$ cat config.mk
export PLATFORM = asap7
export DESIGN_NAME = fpu_ss_scoreboard_mp
export DESIGN_NICKNAME = d
export VERILOG_FILES = /design/src/rtl/fpu_ss_scoreboard_mp.sv
export SDC_FILE = /design/constraint.sdc
export NUM_CORES = 1
export LEC_CHECK = 0
export BUFFER_PORTS_ARGS = -buffer_cell BUFx3_ASAP7_75t_R
export CAP_MARGIN = 10
export CORE_UTILIZATION = 57
export CORNER = TC
export CTS_CLUSTER_DIAMETER = 10
export DETAILED_ROUTE_END_ITERATION = 6
export GPL_ROUTABILITY_DRIVEN = 0
export MAX_ROUTING_LAYER = M5
export PLACE_DENSITY_LB_ADDON = 0.15
export SLEW_MARGIN = 20
export SYNTH_ARGS = -nofsm -noshare
export SYNTH_HDL_FRONTEND = slang
export SYNTH_SLANG_ARGS = --single-unit
$ cat constraint.sdc
# times in ps, capacitances in fF
create_clock -name clk_i -period 670 [get_ports clk_i]
set_input_delay 33.5 -clock clk_i [delete_from_list [all_inputs] [get_ports clk_i]]
set_output_delay 33.5 -clock clk_i [all_outputs]
set_load 2 [all_outputs]
$ cat src/rtl/fpu_ss_scoreboard_mp.sv
`default_nettype none
// ============================================================================
// Module   : fpu_ss_scoreboard_mp
// Brief    : FP register scoreboard with per-register pending-write counters,
//            multi-port writeback, last-write forwarding detection and an
//            offload-ID commit table.
// Revision : 1.0 - initial release
// ============================================================================
module fpu_ss_scoreboard_mp #(
    parameter int NUM_REGS  = 32,
    parameter int NUM_IDS   = 16,
    parameter int NUM_WB    = 2,
    parameter int NUM_RS    = 3,
    parameter int CNT_W     = 2,
    parameter int ALLOW_WAW = 1,
    parameter int REG_W     = $clog2(NUM_REGS),
    parameter int ID_W      = $clog2(NUM_IDS)
) (
    input  logic                       clk_i,
    input  logic                       rst_ni,
    input  logic                       alloc_valid_i,
    output logic                       alloc_ready_o,
    input  logic [REG_W-1:0]           alloc_rd_i,
    input  logic [NUM_WB-1:0]          wb_valid_i,
    input  logic [NUM_WB*REG_W-1:0]    wb_rd_i,
    input  logic [NUM_RS*REG_W-1:0]    rs_i,
    input  logic [NUM_RS-1:0]          rs_used_i,
    output logic [NUM_RS-1:0]          dep_rs_o,
    output logic [NUM_RS*NUM_WB-1:0]   fwd_o,
    output logic                       dep_rd_o,
    input  logic                       commit_valid_i,
    input  logic [ID_W-1:0]            commit_id_i,
    input  logic                       commit_kill_i,
    input  logic [NUM_WB-1:0]          retire_valid_i,
    input  logic [NUM_WB*ID_W-1:0]     retire_id_i,
    input  logic [ID_W-1:0]            id_query_i,
    output logic                       id_ok_o,
    output logic [NUM_REGS-1:0]        pending_o,
    output logic                       err_o
);

    localparam int HIT_W = $clog2(NUM_WB + 1);
    // Wide enough to hold cnt + 1 and the hit count without wrapping
    localparam int SUM_W = ((CNT_W > HIT_W) ? CNT_W : HIT_W) + 1;
    localparam logic [SUM_W-1:0] MAXCNT = SUM_W'((1 << CNT_W) - 1);

    logic [CNT_W-1:0] r_cnt [NUM_REGS];
    logic [NUM_IDS-1:0] r_tbl;
    logic               r_err;

    logic [HIT_W-1:0]   w_hits [NUM_REGS];
    logic [NUM_REGS-1:0] w_last;
    logic [CNT_W-1:0]   w_cnt_d [NUM_REGS];
    logic               w_err_cnt;
    logic [NUM_IDS-1:0] w_tbl_d;
    logic               w_err_id;
    logic               w_room;
    logic               w_alloc_hs;

    // Per-register writeback hit count and "this writeback drains it" flag
    always_comb begin
        for (int r = 0; r < NUM_REGS; r++) begin
            w_hits[r] = '0;
            for (int p = 0; p < NUM_WB; p++) begin
                if (wb_valid_i[p] && (wb_rd_i[p*REG_W +: REG_W] == REG_W'(r)))
                    w_hits[r] = w_hits[r] + HIT_W'(1);
            end
            w_last[r] = (r_cnt[r] != '0) && (SUM_W'(w_hits[r]) == SUM_W'(r_cnt[r]));
        end
    end

    // Allocation handshake; a same-cycle release frees a saturated counter
    always_comb begin
        w_room = (SUM_W'(r_cnt[alloc_rd_i]) < MAXCNT) || (w_hits[alloc_rd_i] != '0);
        if (ALLOW_WAW != 0)
            dep_rd_o = alloc_valid_i & ~w_room;
        else
            dep_rd_o = alloc_valid_i & (r_cnt[alloc_rd_i] != '0) & ~w_last[alloc_rd_i];
        alloc_ready_o = w_room & ~dep_rd_o;
        w_alloc_hs    = alloc_valid_i & alloc_ready_o;
    end

    // Next counter values: net of allocation and writebacks, clamped on underflow
    always_comb begin
        w_err_cnt = 1'b0;
        for (int r = 0; r < NUM_REGS; r++) begin
            logic [SUM_W-1:0] w_sum;
            logic [SUM_W-1:0] w_diff;
            w_sum  = SUM_W'(r_cnt[r]) + SUM_W'(w_alloc_hs && (alloc_rd_i == REG_W'(r)));
            w_diff = w_sum - SUM_W'(w_hits[r]);
            if (SUM_W'(w_hits[r]) > w_sum) begin
                w_cnt_d[r] = '0;
                w_err_cnt  = 1'b1;
            end else if (w_diff > MAXCNT) begin
                w_cnt_d[r] = MAXCNT[CNT_W-1:0];
                w_err_cnt  = 1'b1;
            end else begin
                w_cnt_d[r] = w_diff[CNT_W-1:0];
            end
        end
    end

    // Operand hazards; only the final outstanding write may be forwarded
    always_comb begin
        fwd_o    = '0;
        dep_rs_o = '0;
        for (int i = 0; i < NUM_RS; i++) begin
            logic [REG_W-1:0] w_rs;
            logic             w_found;
            w_rs    = rs_i[i*REG_W +: REG_W];
            w_found = 1'b0;
            for (int p = 0; p < NUM_WB; p++) begin
                if (!w_found && wb_valid_i[p] && (wb_rd_i[p*REG_W +: REG_W] == w_rs) &&
                    rs_used_i[i] && w_last[w_rs]) begin
                    fwd_o[i*NUM_WB + p] = 1'b1;
                    w_found             = 1'b1;
                end
            end
            dep_rs_o[i] = rs_used_i[i] && (r_cnt[w_rs] != '0) && !w_found;
        end
    end

    // ID table update: retires clear, a live commit sets and wins over retire
    always_comb begin
        w_tbl_d  = r_tbl;
        w_err_id = 1'b0;
        for (int p = 0; p < NUM_WB; p++) begin
            if (retire_valid_i[p]) begin
                if (!r_tbl[retire_id_i[p*ID_W +: ID_W]])
                    w_err_id = 1'b1;
                w_tbl_d[retire_id_i[p*ID_W +: ID_W]] = 1'b0;
            end
        end
        if (commit_valid_i && !commit_kill_i)
            w_tbl_d[commit_id_i] = 1'b1;
    end

    // Query result with zero-latency bypass of the current commit
    always_comb begin
        id_ok_o = r_tbl[id_query_i] |
                  (commit_valid_i & ~commit_kill_i & (commit_id_i == id_query_i));
        for (int r = 0; r < NUM_REGS; r++)
            pending_o[r] = (r_cnt[r] != '0);
    end

    assign err_o = r_err;

    // State registers; reset drops all in-flight counts immediately
    always_ff @(posedge clk_i) begin
        if (!rst_ni) begin
            for (int r = 0; r < NUM_REGS; r++)
                r_cnt[r] <= '0;
            r_tbl <= '0;
            r_err <= 1'b0;
        end else begin
            for (int r = 0; r < NUM_REGS; r++)
                r_cnt[r] <= w_cnt_d[r];
            r_tbl <= w_tbl_d;
            r_err <= r_err | w_err_cnt | w_err_id;
        end
    end

endmodule
`default_nettype wire

After elaboration in Yosys (flattened, before gate mapping)
Memory sizes are Yosys's and may differ from the RTL's.
Cells that the tools add are included.
{ "word_totals": {"reg_bits": 17, "ram_bits": 64, "in_bits": 58, "elab_cells": 825, "n_memories": 1} }
{ "mem_list": {"columns": ["memory", "depth", "word_bits", "read_ports", "rd_clocked_by_memory_dff", "wr", "line", "rtl"], "rows": [
  ["r_cnt", 32, 2, 36, 0, 32, "47", "logic [CNT_W-1:0] r_cnt [NUM_REGS];"]
]} }
{ "op_classes": {"add_sub_neg": 96, "magnitude_cmp": 76, "eq_ne": 132, "n_mux": 263, "bitwise": 49, "n_reduce_logical": 206} }
{ "ops": {"columns": ["cell", "n"], "rows": [
  ["$mux W2", 130],
  ["$eq A5 B5 Y1 const B", 48],
  ["$logic_and A1 B1 Y1", 159],
  ["$eq A5 B4 Y1 const B", 24],
  ["$mux W1", 120],
  ["$add A2 B1 Y3", 32],
  ["$gt A2 B3 Y1", 32],
  ["$gt A3 B2 Y1 const B", 32],
  ["$sub A3 B2 Y3", 32],
  ["$reduce_bool A2 Y1", 36],
  ["$add A2 B1 Y2 const B", 32],
  ["$eq A2 B2 Y1", 32],
  ["$eq A5 B3 Y1 const B", 12],
  ["$mux W16", 3],
  ["$or A1 B1 Y1", 35],
  ["$and A16 B16 Y16", 2],
  ["$not A16 Y16", 2],
  ["$eq A5 B2 Y1 const B", 6],
  ["$eq A5 B5 Y1", 6],
  ["$lt A4 B5 Y1 const B", 4],
  ["$lt A5 B6 Y1 const B", 3],
  ["$or A16 B16 Y16", 1],
  ["$bmux W1 S5", 3],
  ["$eq A5 B1 Y1 const B", 3],
  ["13 further kinds", 33]
]} }

Depth between registers and ports, before layout
Gate-level depths: netlist (run 1).
{ "depth": {"depth_word": 85, "ltp_mapped": 23, "depth_no_buf": 19} }

Worst setup path before layout (run 1)
Ideal clock, no wire load.
{ "synth_path": {"path_type": "in2reg", "from": "input wb_valid_i[0]", "to": "register r_err, in the netlist err_o", "setup_ps": 6.2, "arrival_time_ps": 676.3, "required_time_ps": 663.8, "slack_ps": -12.6, "path_stages": 20, "n_path_buf": 2, "path_cell_list": "BUFx3 AND2x2 BUFx3 NAND2x1 OR4x1 AO21x1 AND5x1 AND4x2 AND3x2 OR3x1 OR3x1 NOR2x1 FAx1 AO22x1 OR3x1 OR4x1 AO221x1 OR5x1 OR4x1 OA31x2"} }
{ "synth_between": {"elab_chain_len": 84, "elab_cells_between_ends": 364} }
{ "synth_lines": {"columns": ["item", "line", "rtl"], "rows": [
  ["start, declared", "24", "input logic [NUM_WB-1:0] wb_valid_i,"],
  ["$logic_and A1 B1 Y1", "65", "if (wb_valid_i[p] && (wb_rd_i[p*REG_W +: REG_W] == REG_W'(r)))"],
  ["$mux W1", "65", null],
  ["$add A2 B1 Y2", "66", "w_hits[r] = w_hits[r] + HIT_W'(1);"],
  ["$mux W2", "65", null],
  ["$bmux W2 S5", "74", "w_room = (SUM_W'(r_cnt[alloc_rd_i]) < MAXCNT) || (w_hits[alloc_rd_i] != '0);"],
  ["$mux W2 (implied by the code) (2 in series)", "74", null],
  ["$reduce_bool A2 Y1", "74", null],
  ["$logic_or A1 B1 Y1", "74", null],
  ["[... 66 more ...]", null, null],
  ["$mux W1", "91", "if (SUM_W'(w_hits[r]) > w_sum) begin"],
  ["$mux W1", "94", "end else if (w_diff > MAXCNT) begin"],
  ["$mux W1", "91", null],
  ["$mux W1", "94", null],
  ["$mux W1", "91", null],
  ["$mux W1", "94", null],
  ["$mux W1 *", "91", null],
  ["$or A1 B1 Y1 * (2 in series)", "159", "r_err <= r_err | w_err_cnt | w_err_id;"],
  ["end signal, assigned", "159", null],
  ["end, declared", "49", "logic r_err;"]
]} }
Mark *: on every way between the ends. The rest lies on a longest branch, timed or not. The select of a mux whose other input is x is not followed.
A chain may end at the register's enable or synchronous reset.

==> results of run 1 <==
cell families after synthesis:
logic type               count (synthesis)  share of synthesized area [%]
adder cells (fa/ha/maj)                 18                           1.84
buffers and inverters                  319                           9.63
AO/OA/AOI/OAI                          446                           25.9
AND/OR/NAND/NOR                        840                           39.1
XOR/XNOR                               145                           11.7
flip-flops                              81                           11.8
state kept, by name (all words and copies together), names as in the netlist:
signal,count
err_o,1
r_cnt,64
r_tbl,16
stage by stage:
step	std cells	TNS [ps]	instance area, sq um
after floorplan	1849	-8.44	201
after global placement	2179	-7.62	222
after detailed placement	2179	-15.9	222
after CTS	2197	0	225
after global routing	2202	0	225
final	2202	0	225
cell type report:
class,instances,share of cell area [%]
Clock buffer,13,0.815
Tap cell,138,1.79
Sequential cell,81,10.5
Multi-Input combinational cell,1449,69.8
Inverter,198,3.97
Clock inverter,3,0.226
Timing Repair Buffer,320,12.9
cells in the mapped netlist, drive strengths merged (4+ instances only):
master    n
OR4      38
AND2    119
NAND2   173
NOR2     71
OR3     120
AND4     60
OR5      17
AO22     11
OA211   160
OA22     12
FA       18
AOI22     5
XNOR2   121
AOI211   14
BUF     121
AOI21    27
OA31      5
OAI22     4
INV     198
AO21     95
OAI21    15
NOR3     14
AO221     8
AO32     17
XOR2     24
AND3    139
OA33      7
AND5     33
OA21     55
OR2      55
DFFHQN   81
layout by cell type (no fill, tap or decap), types with 7 or more instances in the layout:
master / synthesis / layout
AND2x2_ASAP7_75t_R: 119 / 116
AND3x1_ASAP7_75t_R: 137 / 137
AND4x1_ASAP7_75t_R: 58 / 58
AND5x1_ASAP7_75t_R: 32 / 32
AO21x1_ASAP7_75t_R: 95 / 95
AO221x1_ASAP7_75t_R: 8 / 8
AO22x1_ASAP7_75t_R: 11 / 9
AO32x1_ASAP7_75t_R: 17 / 17
AOI211x1_ASAP7_75t_R: 14 / 14
AOI21x1_ASAP7_75t_R: 27 / 27
BUFx3_ASAP7_75t_R: 16 / 298
BUFx4_ASAP7_75t_R: 0 / 9
BUFx6f_ASAP7_75t_R: 12 / 20
DFFHQNx1_ASAP7_75t_R: 81 / 81
FAx1_ASAP7_75t_R: 18 / 18
INVx1_ASAP7_75t_R: 190 / 188
NAND2x1_ASAP7_75t_R: 171 / 169
NOR2x1_ASAP7_75t_R: 68 / 68
NOR3x1_ASAP7_75t_R: 14 / 14
OA211x2_ASAP7_75t_R: 160 / 160
OA21x2_ASAP7_75t_R: 55 / 55
OA22x2_ASAP7_75t_R: 12 / 12
OA33x2_ASAP7_75t_R: 7 / 7
OAI21x1_ASAP7_75t_R: 15 / 15
OR2x2_ASAP7_75t_R: 55 / 55
OR3x1_ASAP7_75t_R: 119 / 119
OR4x1_ASAP7_75t_R: 38 / 38
OR5x1_ASAP7_75t_R: 16 / 16
XNOR2x2_ASAP7_75t_R: 119 / 119
XOR2x2_ASAP7_75t_R: 23 / 23
how the worst max path moves through the flow:
stage / startpoint / end / slack (ps) / depth (start not counted)
after floorplan: wb_rd_i[6] / err_o / -8 / 22
after global placement: wb_rd_i[8] / err_o / -8 / 18
after detailed placement: wb_rd_i[0] / err_o / -16 / 18
after CTS: r_cnt[24][1] / err_o / 7 / 17
after global routing: r_cnt[26][1] / err_o / 0.2 / 17
final: r_cnt[26][1] / err_o / 6 / 17
worst max-delay path, cell delays in order (launching register included):
cell and delay [ps]:
DFFHQNx1_ASAP7_75t_R 67, INVx1_ASAP7_75t_R 27, OA211x2_ASAP7_75t_R 33, OA33x2_ASAP7_75t_R 25, OA21x2_ASAP7_75t_R 21, AND5x1_ASAP7_75t_R 41, AND4x2_ASAP7_75t_R 44, NAND3x2_ASAP7_75t_R 24
AND5x1_ASAP7_75t_R 35, AND2x2_ASAP7_75t_R 23, FAx1_ASAP7_75t_R 65, AO222x2_ASAP7_75t_R 54, OR3x1_ASAP7_75t_R 30, OR4x1_ASAP7_75t_R 38, AO221x1_ASAP7_75t_R 31, OR5x1_ASAP7_75t_R 39
OR4x1_ASAP7_75t_R 36, OA31x2_ASAP7_75t_R 25
routing by layer:
layer	share of wire, %	GRT usage (%)	up-vias	wire, um
M1	-	-	6983	-
M2	31	40.5	10200	2040
M3	47	35.1	2044	3070
M4	18	7.03	261	1200
M5	4.1	4.12	0	267
M6	0	-	0	0
M7	0	-	-	0
power by group through the flow:
| stage | logic [mW] | registers [mW] | clock network, mW |
|---|---|---|---|
| 6_report | 0.197 | 0.148 | 0.115 |
| 5_1_grt | 0.202 | 0.148 | 0.118 |
| 4_1_cts | 0.193 | 0.148 | 0.114 |
| 3_5_place_dp | 0.192 | 0.154 | 0 |
| 3_3_place_gp | 0.191 | 0.154 | 0 |
| 2_1_floorplan | 0.146 | 0.155 | 0 |
timing repair:
| action | in CTS | in global routing |
|---|---|---|
| hold buffers | 2 | 0 |
| setup buffers | 0 | 5 |
| endpoints found under the hold margin | 1 | 0 |
| setup endpoints to repair | 0 | 1 |
| resized for setup | 0 | 2 |
==> results_tabular.tex, run 1 <==
\begin{tabular}{lr}
\hline
Metric & Value \\
\hline
\multicolumn{2}{l}{\textbf{Synthesis}} \\
\quad Sequential element share of the synthesized area & between 10\% and 20\% \\
\quad Synthesis warning total & 1 \\
\quad Avg Inst Size Synth & approximately 0.11 sq um \\
\quad Number of distinct standard cells referenced by the synthesized netlist & 53 \\
\quad Proportion of synthesized flip-flops having asynchronous set or reset & 0\% \\
\quad Top post-synthesis cells by area & DFFHQNx1\_ASAP7\_75t\_R 12\%, XNOR2x2\_ASAP7\_75t\_R 9.6\%, OA211x2\_ASAP7\_75t\_R 9.3\%, NAND2x1\_ASAP7\_75t\_R 7.5\%, AND3x1\_ASAP7\_75t\_R 6.0\% \\
\quad Leading register cell type out of synthesis & DFFHQNx1\_ASAP7\_75t\_R \\
\quad Number of nets in the synthesized netlist & $\sim$1,900 \\
\quad Syn Inst Count & between 1,500 and 2,000 \\
\quad Biggest area consumer among synthesized cells & DFFHQNx1\_ASAP7\_75t\_R \\
\quad Synthesized flop and latch total & 81 \\
\quad Top cell type's share of synthesized area & 11.8\% \\
\quad Mapped cell area & 200 sq um \\
\multicolumn{2}{l}{\textbf{Routing}} \\
\quad Number of nets still failing antenna checks after routing & 0 \\
\quad Mean routed wirelength per cell & $\sim$3.0 um \\
\quad Total number of vias & between 15,000 and 20,000 \\
\quad Vias per std cell & $\sim$8.8 \\
\quad Count of TritonRoute iterations in the first routing pass & 4 \\
\quad Number of remaining DRC errors & 0 \\
\quad Total length of routed wires & about 6.6 mm \\
\quad Number of design-rule violations left by the first detailed-router iteration & $\sim$600 \\
\multicolumn{2}{l}{\textbf{Timing}} \\
\quad Max-slew violation count & 0 \\
\quad Transition time of the tightest slew-check pin & roughly 160 ps \\
\quad Time the worst path needs with I/O delays and setup & $\sim$660 ps \\
\quad Unrepaired setup endpoints after global routing & no \\
\quad Worst hold margin & about 8.5 ps \\
\quad Final Hold Fails & 0 \\
\quad Final setup margin & 6.19 ps \\
\quad Max-slew headroom & approximately 50\% \\
\quad Ratio of final minimum period to clock period & just under 100\% \\
\quad Worst clock skew & approximately 6.4 ps \\
\quad Setup violations, final & 0 \\
\quad Top achievable clock speed & between 1.5 and 2 GHz \\
\multicolumn{2}{l}{\textbf{Clock network}} \\
\quad CTS H-Tree Depth & 3 \\
\quad Number of sinks handled by clock tree synthesis & 81 \\
\quad CTS buffer count & 9 \\
\quad CTS tree & built \\
\quad Worst-skew pair later-pin latency & 70 ps \\
\quad CTS clk-pin slew, worst paths & roughly 30 ps \\
\quad Clock tree buffer depth & 2 \\
\quad Clk root buf & BUFx4\_ASAP7\_75t\_R \\
\multicolumn{2}{l}{\textbf{Floorplanning}} \\
\quad Vertical die dimension & between 20 and 25 um \\
\quad Starting density of the core & a little under three fifths \\
\quad Core Footprint & roughly 350 sq um \\
\quad Area of the die & roughly 430 sq um \\
\quad Number of top-level design ports & approximately 100 \\
\quad Number of placement rows & between 60 and 70 \\
\quad Die extent in x & 20.7 um \\
\multicolumn{2}{l}{\textbf{Finish}} \\
\quad Register area & approximately 24 sq um \\
\quad Total Nets Final & 2,135 \\
\quad Utilization of the core after routing & approximately two thirds \\
\quad Layout-stage area growth over the synthesis result & 12.8\% \\
\quad \# diodes & 0 \\
\quad Multi-input gate area & 157 sq um \\
\quad Fraction of layout instances using a drive strength above 1 & 45.0\% \\
\quad Number of filler cells placed in the layout & about 2,000 \\
\multicolumn{2}{l}{\textbf{Flow run}} \\
\quad Max capacitance violation total & 0 \\
\multicolumn{2}{l}{\textbf{Placement}} \\
\quad Count of port buffers added during placement & between 100 and 150 \\
\quad Pre-CTS setup slack & -15.9 ps \\
\quad Final HPWL from detailed placement & between 5 and 6 mm \\
\multicolumn{2}{l}{\textbf{Worst hold path}} \\
\quad Start point of the worst hold path & commit\_id\_i[3] \\
\quad WHS Path Cells & 3 \\
\quad Hold WC Path Type & in2reg \\
\quad Min-Delay Endpoint & r\_tbl[15] \\
\multicolumn{2}{l}{\textbf{Global routing}} \\
\quad Global-route wire length before repair & roughly 9.5 mm \\
\quad Global-route usage over all layers & between 20\% and 30\% \\
\quad Leftover overflow at the end of global routing & 0 \\
\quad Largest net degree at the start of global routing & 57 \\
\quad Via count of the first global-routing pass & 16,400 \\
\multicolumn{2}{l}{\textbf{Setup path}} \\
\quad Critical Path RT & about 740 ps \\
\quad Critical-path maximum fanout & 10 \\
\quad Element type at the critical path start & flip-flop \\
\quad Critical setup path kind & reg2reg \\
\quad Setup slack on the worst flop-to-flop path & about 6.2 ps \\
\quad Endpoint of the most critical register-to-register path & err\_o \\
\quad Crit. End Element & flip-flop \\
\quad Arrival time of the worst setup path & 730 ps \\
\quad Number of cells traversed by the worst register-to-register path & 17 \\
\quad Critical R2R Launch & r\_cnt[26][1] \\
\multicolumn{2}{l}{\textbf{Power and ir drop}} \\
\quad Switch Pwr & roughly 0.17 mW \\
\quad Switching power as a share of total power & 36.0\% \\
\quad Int Power & a little under 0.3 mW \\
\quad Clock power frac & roughly 25\% \\
\quad Maximum VDD drop & $\sim$1.1 mV \\
\quad Share of total power in combinational logic & between 40\% and 50\% \\
\quad Leakage dissipation & 239 nW \\
\quad Sequential Power Share & 32.2\% \\
\quad Total power of the final layout & approximately 0.46 mW \\
\quad Areal power density over the cells & between 2000 and 2500 nW/um\^{}2 \\
\multicolumn{2}{l}{\textbf{Outcome}} \\
\quad Outcome & complete, no violations \\
\hline
\end{tabular}
Note: power is estimated with default switching activity, not from simulation.
==> inputs of run 2 (changes only) <==
==> constraint.sdc (replaced) <==
# times in ps, capacitances in fF
create_clock -name clk_i -period 610 [get_ports clk_i]
set_input_delay 30.5 -clock clk_i [delete_from_list [all_inputs] [get_ports clk_i]]
set_output_delay 30.5 -clock clk_i [all_outputs]
set_load 2 [all_outputs]
==> results_tabular.tex, run 2 (synthesis gave the netlist of run 1 again) <==
\begin{tabular}{lr}
\hline
Metric & Value \\
\hline
\multicolumn{2}{l}{\textbf{Floorplanning}} \\
\quad Core Footprint & 348 sq um \\
\quad Number of placement rows & between 60 and 70 \\
\quad Vertical die dimension & $\sim$21 um \\
\quad Area of the die & 429 sq um \\
\quad Starting density of the core & between 50 and 60\% \\
\quad Die extent in x & about 21 um \\
\quad Number of top-level design ports & roughly 100 \\
\multicolumn{2}{l}{\textbf{Setup path}} \\
\quad Critical path's top delay family & simple AND/OR/NAND/NOR gates \\
\quad Number of buffer and inverter stages on the critical path & 1 \\
\quad Slowest cell on the critical path & OR5x2\_ASAP7\_75t\_R \\
\quad Most frequent cell on the critical path & OR3x1\_ASAP7\_75t\_R \\
\quad Ordered cell list for the critical path & NAND2x1 -> OA211x2 -> OR3x1 -> NAND2x1 -> OR3x1 -> OR5x2 -> AND3x4 -> BUFx3 -> AND4x1 -> FAx1 -> AO22x1 -> OR3x1 -> OR4x1 -> AO221x1 -> OR5x1 -> OR4x1 -> OA31x2 \\
\quad Number of cells traversed by the worst register-to-register path & 17 \\
\quad Critical Path RT & 674 ps \\
\quad Crit. End Element & flip-flop \\
\quad Setup slack on the worst flop-to-flop path & -31 ps \\
\quad Critical R2R Launch & r\_cnt[5][1] \\
\quad Longest individual stage delay on the worst path & 72 ps \\
\quad Arrival time of the worst setup path & 705 ps \\
\quad Critical setup path kind & reg2reg \\
\quad Element type at the critical path start & flip-flop \\
\quad Endpoint of the most critical register-to-register path & err\_o \\
\quad Critical-path maximum fanout & 5 \\
\multicolumn{2}{l}{\textbf{Timing}} \\
\quad Worst clock skew & about 6.3 ps \\
\quad Unrepaired setup endpoints after global routing & yes \\
\quad Max-slew headroom & roughly 48\% \\
\quad Max-slew violation count & 0 \\
\quad Time the worst path needs with I/O delays and setup & 641 ps \\
\quad Setup violations, final & 1 \\
\quad Transition time of the tightest slew-check pin & around 170 ps \\
\quad Final Hold Fails & 0 \\
\quad Worst hold margin & between 4 and 5 ps \\
\quad Ratio of final minimum period to clock period & 105\% \\
\quad Top achievable clock speed & about 1.6 GHz \\
\quad Final setup margin & -31.2 ps \\
\multicolumn{2}{l}{\textbf{Power and ir drop}} \\
\quad Maximum VDD drop & 0.943 mV \\
\quad Areal power density over the cells & approximately 2100 nW/um\^{}2 \\
\quad Leakage dissipation & approximately 260 nW \\
\multicolumn{2}{l}{\textbf{Flow run}} \\
\quad Max capacitance violation total & 0 \\
\multicolumn{2}{l}{\textbf{Clock network}} \\
\quad CTS clk-pin slew, worst paths & just under 30 ps \\
\quad CTS H-Tree Depth & 3 \\
\quad Clock tree buffer depth & 2 \\
\quad Number of sinks handled by clock tree synthesis & a little over 80 \\
\quad Worst-skew pair later-pin latency & just under 70 ps \\
\quad CTS tree & built \\
\quad Clk root buf & BUFx4\_ASAP7\_75t\_R \\
\quad CTS buffer count & 9 \\
\multicolumn{2}{l}{\textbf{Routing}} \\
\quad Vias per std cell & $\sim$8.6 \\
\quad Count of TritonRoute iterations in the first routing pass & 4 \\
\quad Total length of routed wires & approximately 6.7 mm \\
\quad Number of design-rule violations left by the first detailed-router iteration & 684 \\
\quad Number of remaining DRC errors & 0 \\
\quad Total number of vias & 20,100 \\
\quad Number of nets still failing antenna checks after routing & 0 \\
\quad Mean routed wirelength per cell & 2.87 um \\
\multicolumn{2}{l}{\textbf{Finish}} \\
\quad Fraction of layout instances using a drive strength above 1 & about half \\
\quad Most frequent cells in the layout & 440 x BUFx3\_ASAP7\_75t\_R, 189 x INVx1\_ASAP7\_75t\_R, 169 x NAND2x1\_ASAP7\_75t\_R \\
\quad \# diodes & 0 \\
\quad Leading cell type in the layout, fill and taps excluded & BUFx3\_ASAP7\_75t\_R \\
\quad Number of flip-flops in the largest register & 64 \\
\quad Post-route cell area & roughly 240 sq um \\
\quad Total Nets Final & between 2,000 and 2,500 \\
\quad Largest register by flop count & r\_cnt \\
\quad Utilization of the core after routing & 68.1\% \\
\quad Layout-stage area growth over the synthesis result & 18.6\% \\
\multicolumn{2}{l}{\textbf{Worst hold path}} \\
\quad Min-Delay Endpoint & r\_tbl[14] \\
\quad Start point of the worst hold path & commit\_id\_i[3] \\
\quad Hold WC Path Type & in2reg \\
\quad WHS Path Cells & 3 \\
\multicolumn{2}{l}{\textbf{Global routing}} \\
\quad Global-route usage over all layers & roughly a quarter \\
\quad Global-route wire length before repair & 9.73 mm \\
\quad Largest net degree at the start of global routing & 57 \\
\quad Via count of the first global-routing pass & around 17,000 \\
\quad Leftover overflow at the end of global routing & 0 \\
\multicolumn{2}{l}{\textbf{Placement}} \\
\quad Cell area after placement & 234 sq um \\
\quad Final HPWL from detailed placement & roughly 5.5 mm \\
\quad Pre-CTS setup slack & -65.0 ps \\
\quad Count of port buffers added during placement & roughly 100 \\
\multicolumn{2}{l}{\textbf{Outcome}} \\
\quad Outcome & finished, violations left \\
\quad Violated checks & setup timing \\
\hline
\end{tabular}
## run 2: cell count changes in the layout (fill, tap and decap cells not counted), sizes merged
cell	change
OR5	+1
BUF	+135
CKINVDC	-1
INV	+2
## run 2: layout make-up
type / count / area (sq um)
repair buffers: 456 / 40.7
fillers: 2001 / 111
multi-input cells: 1450 / 158
inverters: 198 / 8.94
flip-flops and latches: 81 / 23.6
clock buffers: 12 / 1.55
clock inverters: 4 / 0.394
well taps: 138 / 4.02
## run 2: worst reg2reg max path, stage delays in order, from the launching register on
cell                  delay (ps)
DFFHQNx1_ASAP7_75t_R          72
NAND2x1_ASAP7_75t_R           23
OA211x2_ASAP7_75t_R           29
OR3x1_ASAP7_75t_R             22
NAND2x1_ASAP7_75t_R           17
OR3x1_ASAP7_75t_R             39
OR5x2_ASAP7_75t_R             72
AND3x4_ASAP7_75t_R            36
BUFx3_ASAP7_75t_R             19
AND4x1_ASAP7_75t_R            21
FAx1_ASAP7_75t_R              55
AO22x1_ASAP7_75t_R            37
OR3x1_ASAP7_75t_R             30
OR4x1_ASAP7_75t_R             37
AO221x1_ASAP7_75t_R           31
OR5x1_ASAP7_75t_R             38
OR4x1_ASAP7_75t_R             36
OA31x2_ASAP7_75t_R            25
## run 2: worst max-delay path by stage
stage                  start    end  slack, ps  depth (start not counted)
2_1_floorplan     wb_rd_i[6]  err_o        -65                         22
3_3_place_gp      wb_rd_i[0]  err_o        -63                         18
3_5_place_dp   wb_valid_i[0]  err_o        -65                         19
4_1_cts         r_cnt[31][1]  err_o        -19                         18
5_1_grt         r_cnt[15][0]  err_o        -33                         18
6_report         r_cnt[5][1]  err_o        -31                         17
## run 2: timing repair
action / 4_1_cts / 5_1_grt
gates resized for setup: 3 / 1
pin swaps: 12 / 6
setup buffers: 4 / 3
hold endpoints to repair: 1 / 0
setup endpoints to repair: 1 / 1
gates cloned: 1 / 0
hold buffers: 2 / 0
## run 2: stage by stage
| step | total power, mW | setup TNS (ps) | instances |
|---|---|---|---|
| 3_5_place_dp | 0.389 | -65.0 | 2313 |
| 2_1_floorplan | 0.330 | -65.4 | 1849 |
| 3_3_place_gp | 0.387 | -63.0 | 2313 |
| 6_report | 0.504 | -31.2 | 2339 |
| 5_1_grt | 0.513 | -32.7 | 2339 |
| 4_1_cts | 0.497 | -18.9 | 2336 |
## run 2: report_power, final
part / switching, mW / leakage, nW / total [mW] / internal (mW)
logic: 0.117 / 242 / 0.227 / 0.109
clock network: 0.0636 / 2.48 / 0.115 / 0.0514
registers: 0.00198 / 17.8 / 0.162 / 0.160
total: 0.183 / 262 / 0.504 / 0.320
## run 2: per-layer routing
layer | vias to the layer above | track usage (%) | wire, um
M4 | 260 | 6.41 | 1190
M7 | - | - | 0
M1 | 7263 | - | -
M3 | 2050 | 36.3 | 3150
M5 | 0 | 4.43 | 272
M2 | 10500 | 41.6 | 2090
M6 | 0 | - | 0
==> inputs of run 3 (changes only) <==
--- a/config.mk
+++ b/config.mk
@@ -7,6 +7,7 @@
 export LEC_CHECK = 0
 export BUFFER_PORTS_ARGS = -buffer_cell BUFx3_ASAP7_75t_R
 export CAP_MARGIN = 10
+export CORE_ASPECT_RATIO = 2
 export CORE_UTILIZATION = 57
 export CORNER = TC
 export CTS_CLUSTER_DIAMETER = 10
==> results_tabular.tex, run 3 (synthesis gave the netlist of run 1 again) <==
\begin{tabular}{lr}
\hline
Metric & Value \\
\hline
\multicolumn{2}{l}{\textbf{Floorplanning}} \\
\quad Vertical die dimension & about 28 um \\
\quad Number of top-level design ports & 103 \\
\quad Area of the die & 434 sq um \\
\quad Starting density of the core & 57.9\% \\
\quad Die extent in x & between 15 and 20 um \\
\quad Number of placement rows & 97 \\
\quad Core Footprint & 345 sq um \\
\multicolumn{2}{l}{\textbf{Setup path}} \\
\quad Crit. End Element & flip-flop \\
\quad Endpoint of the most critical register-to-register path & err\_o \\
\quad Cell depth of the worst setup path & 19 \\
\quad Setup slack on the worst flop-to-flop path & -48 ps \\
\quad Ordered cell list for the critical path & NAND2x1 -> OA211x2 -> OA33x2 -> OA21x2 -> AND5x1 -> AND4x2 -> NAND3x2 -> BUFx6f -> AND3x4 -> BUFx3 -> AND4x2 -> FAx1 -> AO22x1 -> OR3x1 -> OR4x1 -> AO221x1 -> OR5x1 -> OR4x1 -> OA31x2 \\
\quad Number of buffer and inverter stages on the critical path & 2 \\
\quad Capturing element of the worst setup path & err\_o \\
\quad Element type at the critical path start & flip-flop \\
\quad Longest individual stage delay on the worst path & between 60 and 70 ps \\
\quad Number of cells traversed by the worst register-to-register path & 19 \\
\quad CP startpoint & r\_cnt[31][1] \\
\quad Critical-path maximum fanout & 6 \\
\quad Critical setup path kind & reg2reg \\
\quad Critical path's top delay family & simple AND/OR/NAND/NOR gates \\
\quad Arrival time of the worst setup path & $\sim$700 ps \\
\quad Critical R2R Launch & r\_cnt[31][1] \\
\quad Slowest cell on the critical path & DFFHQNx1\_ASAP7\_75t\_R \\
\quad Critical Path RT & about 660 ps \\
\multicolumn{2}{l}{\textbf{Finish}} \\
\quad Total Nets Final & $\sim$2,300 \\
\quad Number of flip-flops in the largest register & 64 \\
\quad Most frequent cells in the layout & 443 x BUFx3\_ASAP7\_75t\_R, 190 x INVx1\_ASAP7\_75t\_R, 168 x NAND2x1\_ASAP7\_75t\_R \\
\quad Layout-stage area growth over the synthesis result & 21.1\% \\
\quad Post-route cell area & 242 sq um \\
\quad Leading cell type in the layout, fill and taps excluded & BUFx3\_ASAP7\_75t\_R \\
\quad Register area & between 20 and 25 sq um \\
\quad Multi-input gate area & around 160 sq um \\
\quad Final Non-Filler Cells & about 2,400 \\
\quad \# diodes & 0 \\
\quad Largest register by flop count & r\_cnt \\
\quad Fraction of layout instances using a drive strength above 1 & between 40\% and 50\% \\
\quad Utilization of the core after routing & roughly 70\% \\
\quad Number of filler cells placed in the layout & between 2,000 and 2,500 \\
\multicolumn{2}{l}{\textbf{Placement}} \\
\quad Pre-CTS setup slack & -85.0 ps \\
\quad Count of port buffers added during placement & slightly above 100 \\
\quad Number of cells in the design after placement & 2,379 \\
\quad Final HPWL from detailed placement & 6.33 mm \\
\quad Cell area after placement & $\sim$240 sq um \\
\multicolumn{2}{l}{\textbf{Routing}} \\
\quad Vias per std cell & roughly 8.6 \\
\quad Number of design-rule violations left by the first detailed-router iteration & approximately 630 \\
\quad Total number of vias & just over 20,000 \\
\quad Mean routed wirelength per cell & between 3 and 4 um \\
\quad Count of TritonRoute iterations in the first routing pass & 4 \\
\quad Number of remaining DRC errors & 0 \\
\quad Total length of routed wires & 7.57 mm \\
\quad Number of nets still failing antenna checks after routing & 0 \\
\multicolumn{2}{l}{\textbf{Clock network}} \\
\quad CTS tree & built \\
\quad Number of buffers added to fix hold violations after cts & 0 \\
\quad Clk root buf & BUFx8\_ASAP7\_75t\_R \\
\quad CTS buffer count & 9 \\
\quad Number of sinks handled by clock tree synthesis & $\sim$80 \\
\quad CTS clk-pin slew, worst paths & around 22 ps \\
\quad Worst-skew pair later-pin latency & about 64 ps \\
\quad CTS H-Tree Depth & 3 \\
\quad Clock tree buffer depth & 2 \\
\multicolumn{2}{l}{\textbf{Timing}} \\
\quad Final setup margin & -48.0 ps \\
\quad Unrepaired setup endpoints after global routing & yes \\
\quad Max-slew violation count & 0 \\
\quad Transition time of the tightest slew-check pin & approximately 180 ps \\
\quad Ratio of final minimum period to clock period & 108\% \\
\quad Top achievable clock speed & approximately 1.5 GHz \\
\quad Final Hold Fails & 0 \\
\quad Worst clock skew & approximately 6.8 ps \\
\quad Time the worst path needs with I/O delays and setup & between 600 and 700 ps \\
\quad Setup violations, final & 1 \\
\quad TNS Setup & -48.0 ps \\
\quad Max-slew headroom & a little under half \\
\multicolumn{2}{l}{\textbf{Power and ir drop}} \\
\quad Areal power density over the cells & between 2000 and 2500 nW/um\^{}2 \\
\quad Maximum VDD drop & around 1.1 mV \\
\quad Leakage dissipation & approximately 270 nW \\
\multicolumn{2}{l}{\textbf{Outcome}} \\
\quad Violated checks & setup timing \\
\quad Outcome & finished, violations left \\
\multicolumn{2}{l}{\textbf{Flow run}} \\
\quad Max capacitance violation total & 0 \\
\multicolumn{2}{l}{\textbf{Global routing}} \\
\quad Global-route wire length before repair & 10.7 mm \\
\quad Via count of the first global-routing pass & 18,400 \\
\quad Leftover overflow at the end of global routing & 0 \\
\quad Largest net degree at the start of global routing & 57 \\
\quad Global-route usage over all layers & between 20\% and 30\% \\
\multicolumn{2}{l}{\textbf{Worst hold path}} \\
\quad Hold WC Path Type & in2reg \\
\hline
\end{tabular}
==> run 3: cell type report <==
cell class / instances / share of cell area, %
Tap cell: 194 / 2.34
Timing Repair Buffer: 468 / 17.5
Inverter: 198 / 3.69
Multi-Input combinational cell: 1449 / 65.3
Clock buffer: 9 / 0.651
Clock inverter: 7 / 0.795
Sequential cell: 81 / 9.77
==> run 3: power by group <==
group | leakage [nW] | internal, mW | switching [mW] | total [mW]
Sequential | 17.8 | 0.160 | 0.00211 | 0.162
Combinational | 245 | 0.111 | 0.121 | 0.232
Clock | 3.41 | 0.0607 | 0.0806 | 0.141
Total | 266 | 0.332 | 0.203 | 0.535
==> run 3: tightest hold or removal path: cells and delay by family <==
family                 cells  cell delay (ps)
AOI/OAI and AO/OA          1                9
buffers and inverters      1               19
and+or+nand+nor            1               20
==> run 3: how the worst min path moves through the flow <==
| stage | cells past startpoint | end | slack (ps) | startpoint |
|---|---|---|---|---|
| floorplan | 2 | r_tbl[1] | 44 | commit_id_i[1] |
| global placement | 3 | r_tbl[1] | 70 | commit_id_i[1] |
| detailed placement | 3 | r_tbl[1] | 70 | commit_id_i[1] |
| CTS | 3 | r_tbl[1] | 4 | commit_id_i[1] |
| global route | 3 | r_tbl[1] | 4 | commit_id_i[1] |
| finish | 3 | r_tbl[1] | 4 | commit_id_i[1] |
==> run 3: metrics by stage <==
stage	power, mW	hold WS [ps]
after global routing	0.543	4.43
after detailed placement	0.394	70.1
after global placement	0.392	70.2
after CTS	0.529	3.77
after floorplan	0.330	43.6
final	0.535	4.25
==> run 3: layer usage <==
layer  vias to the layer above  track usage, %  routed length (um)
M7                           -               -                   0
M6                           0               -                   0
M5                           0            13.3                 815
M4                         397            3.84                 882
M3                        2001            49.2                4110
M2                       10900            33.2                1760
M1                        7279               -                   -
==> run 3: timing repair <==
action | in CTS | in global routing
setup buffers | 5 | 6
gates resized for setup | 8 | 4
pin swaps | 11 | 9
endpoints found under the setup margin | 1 | 1
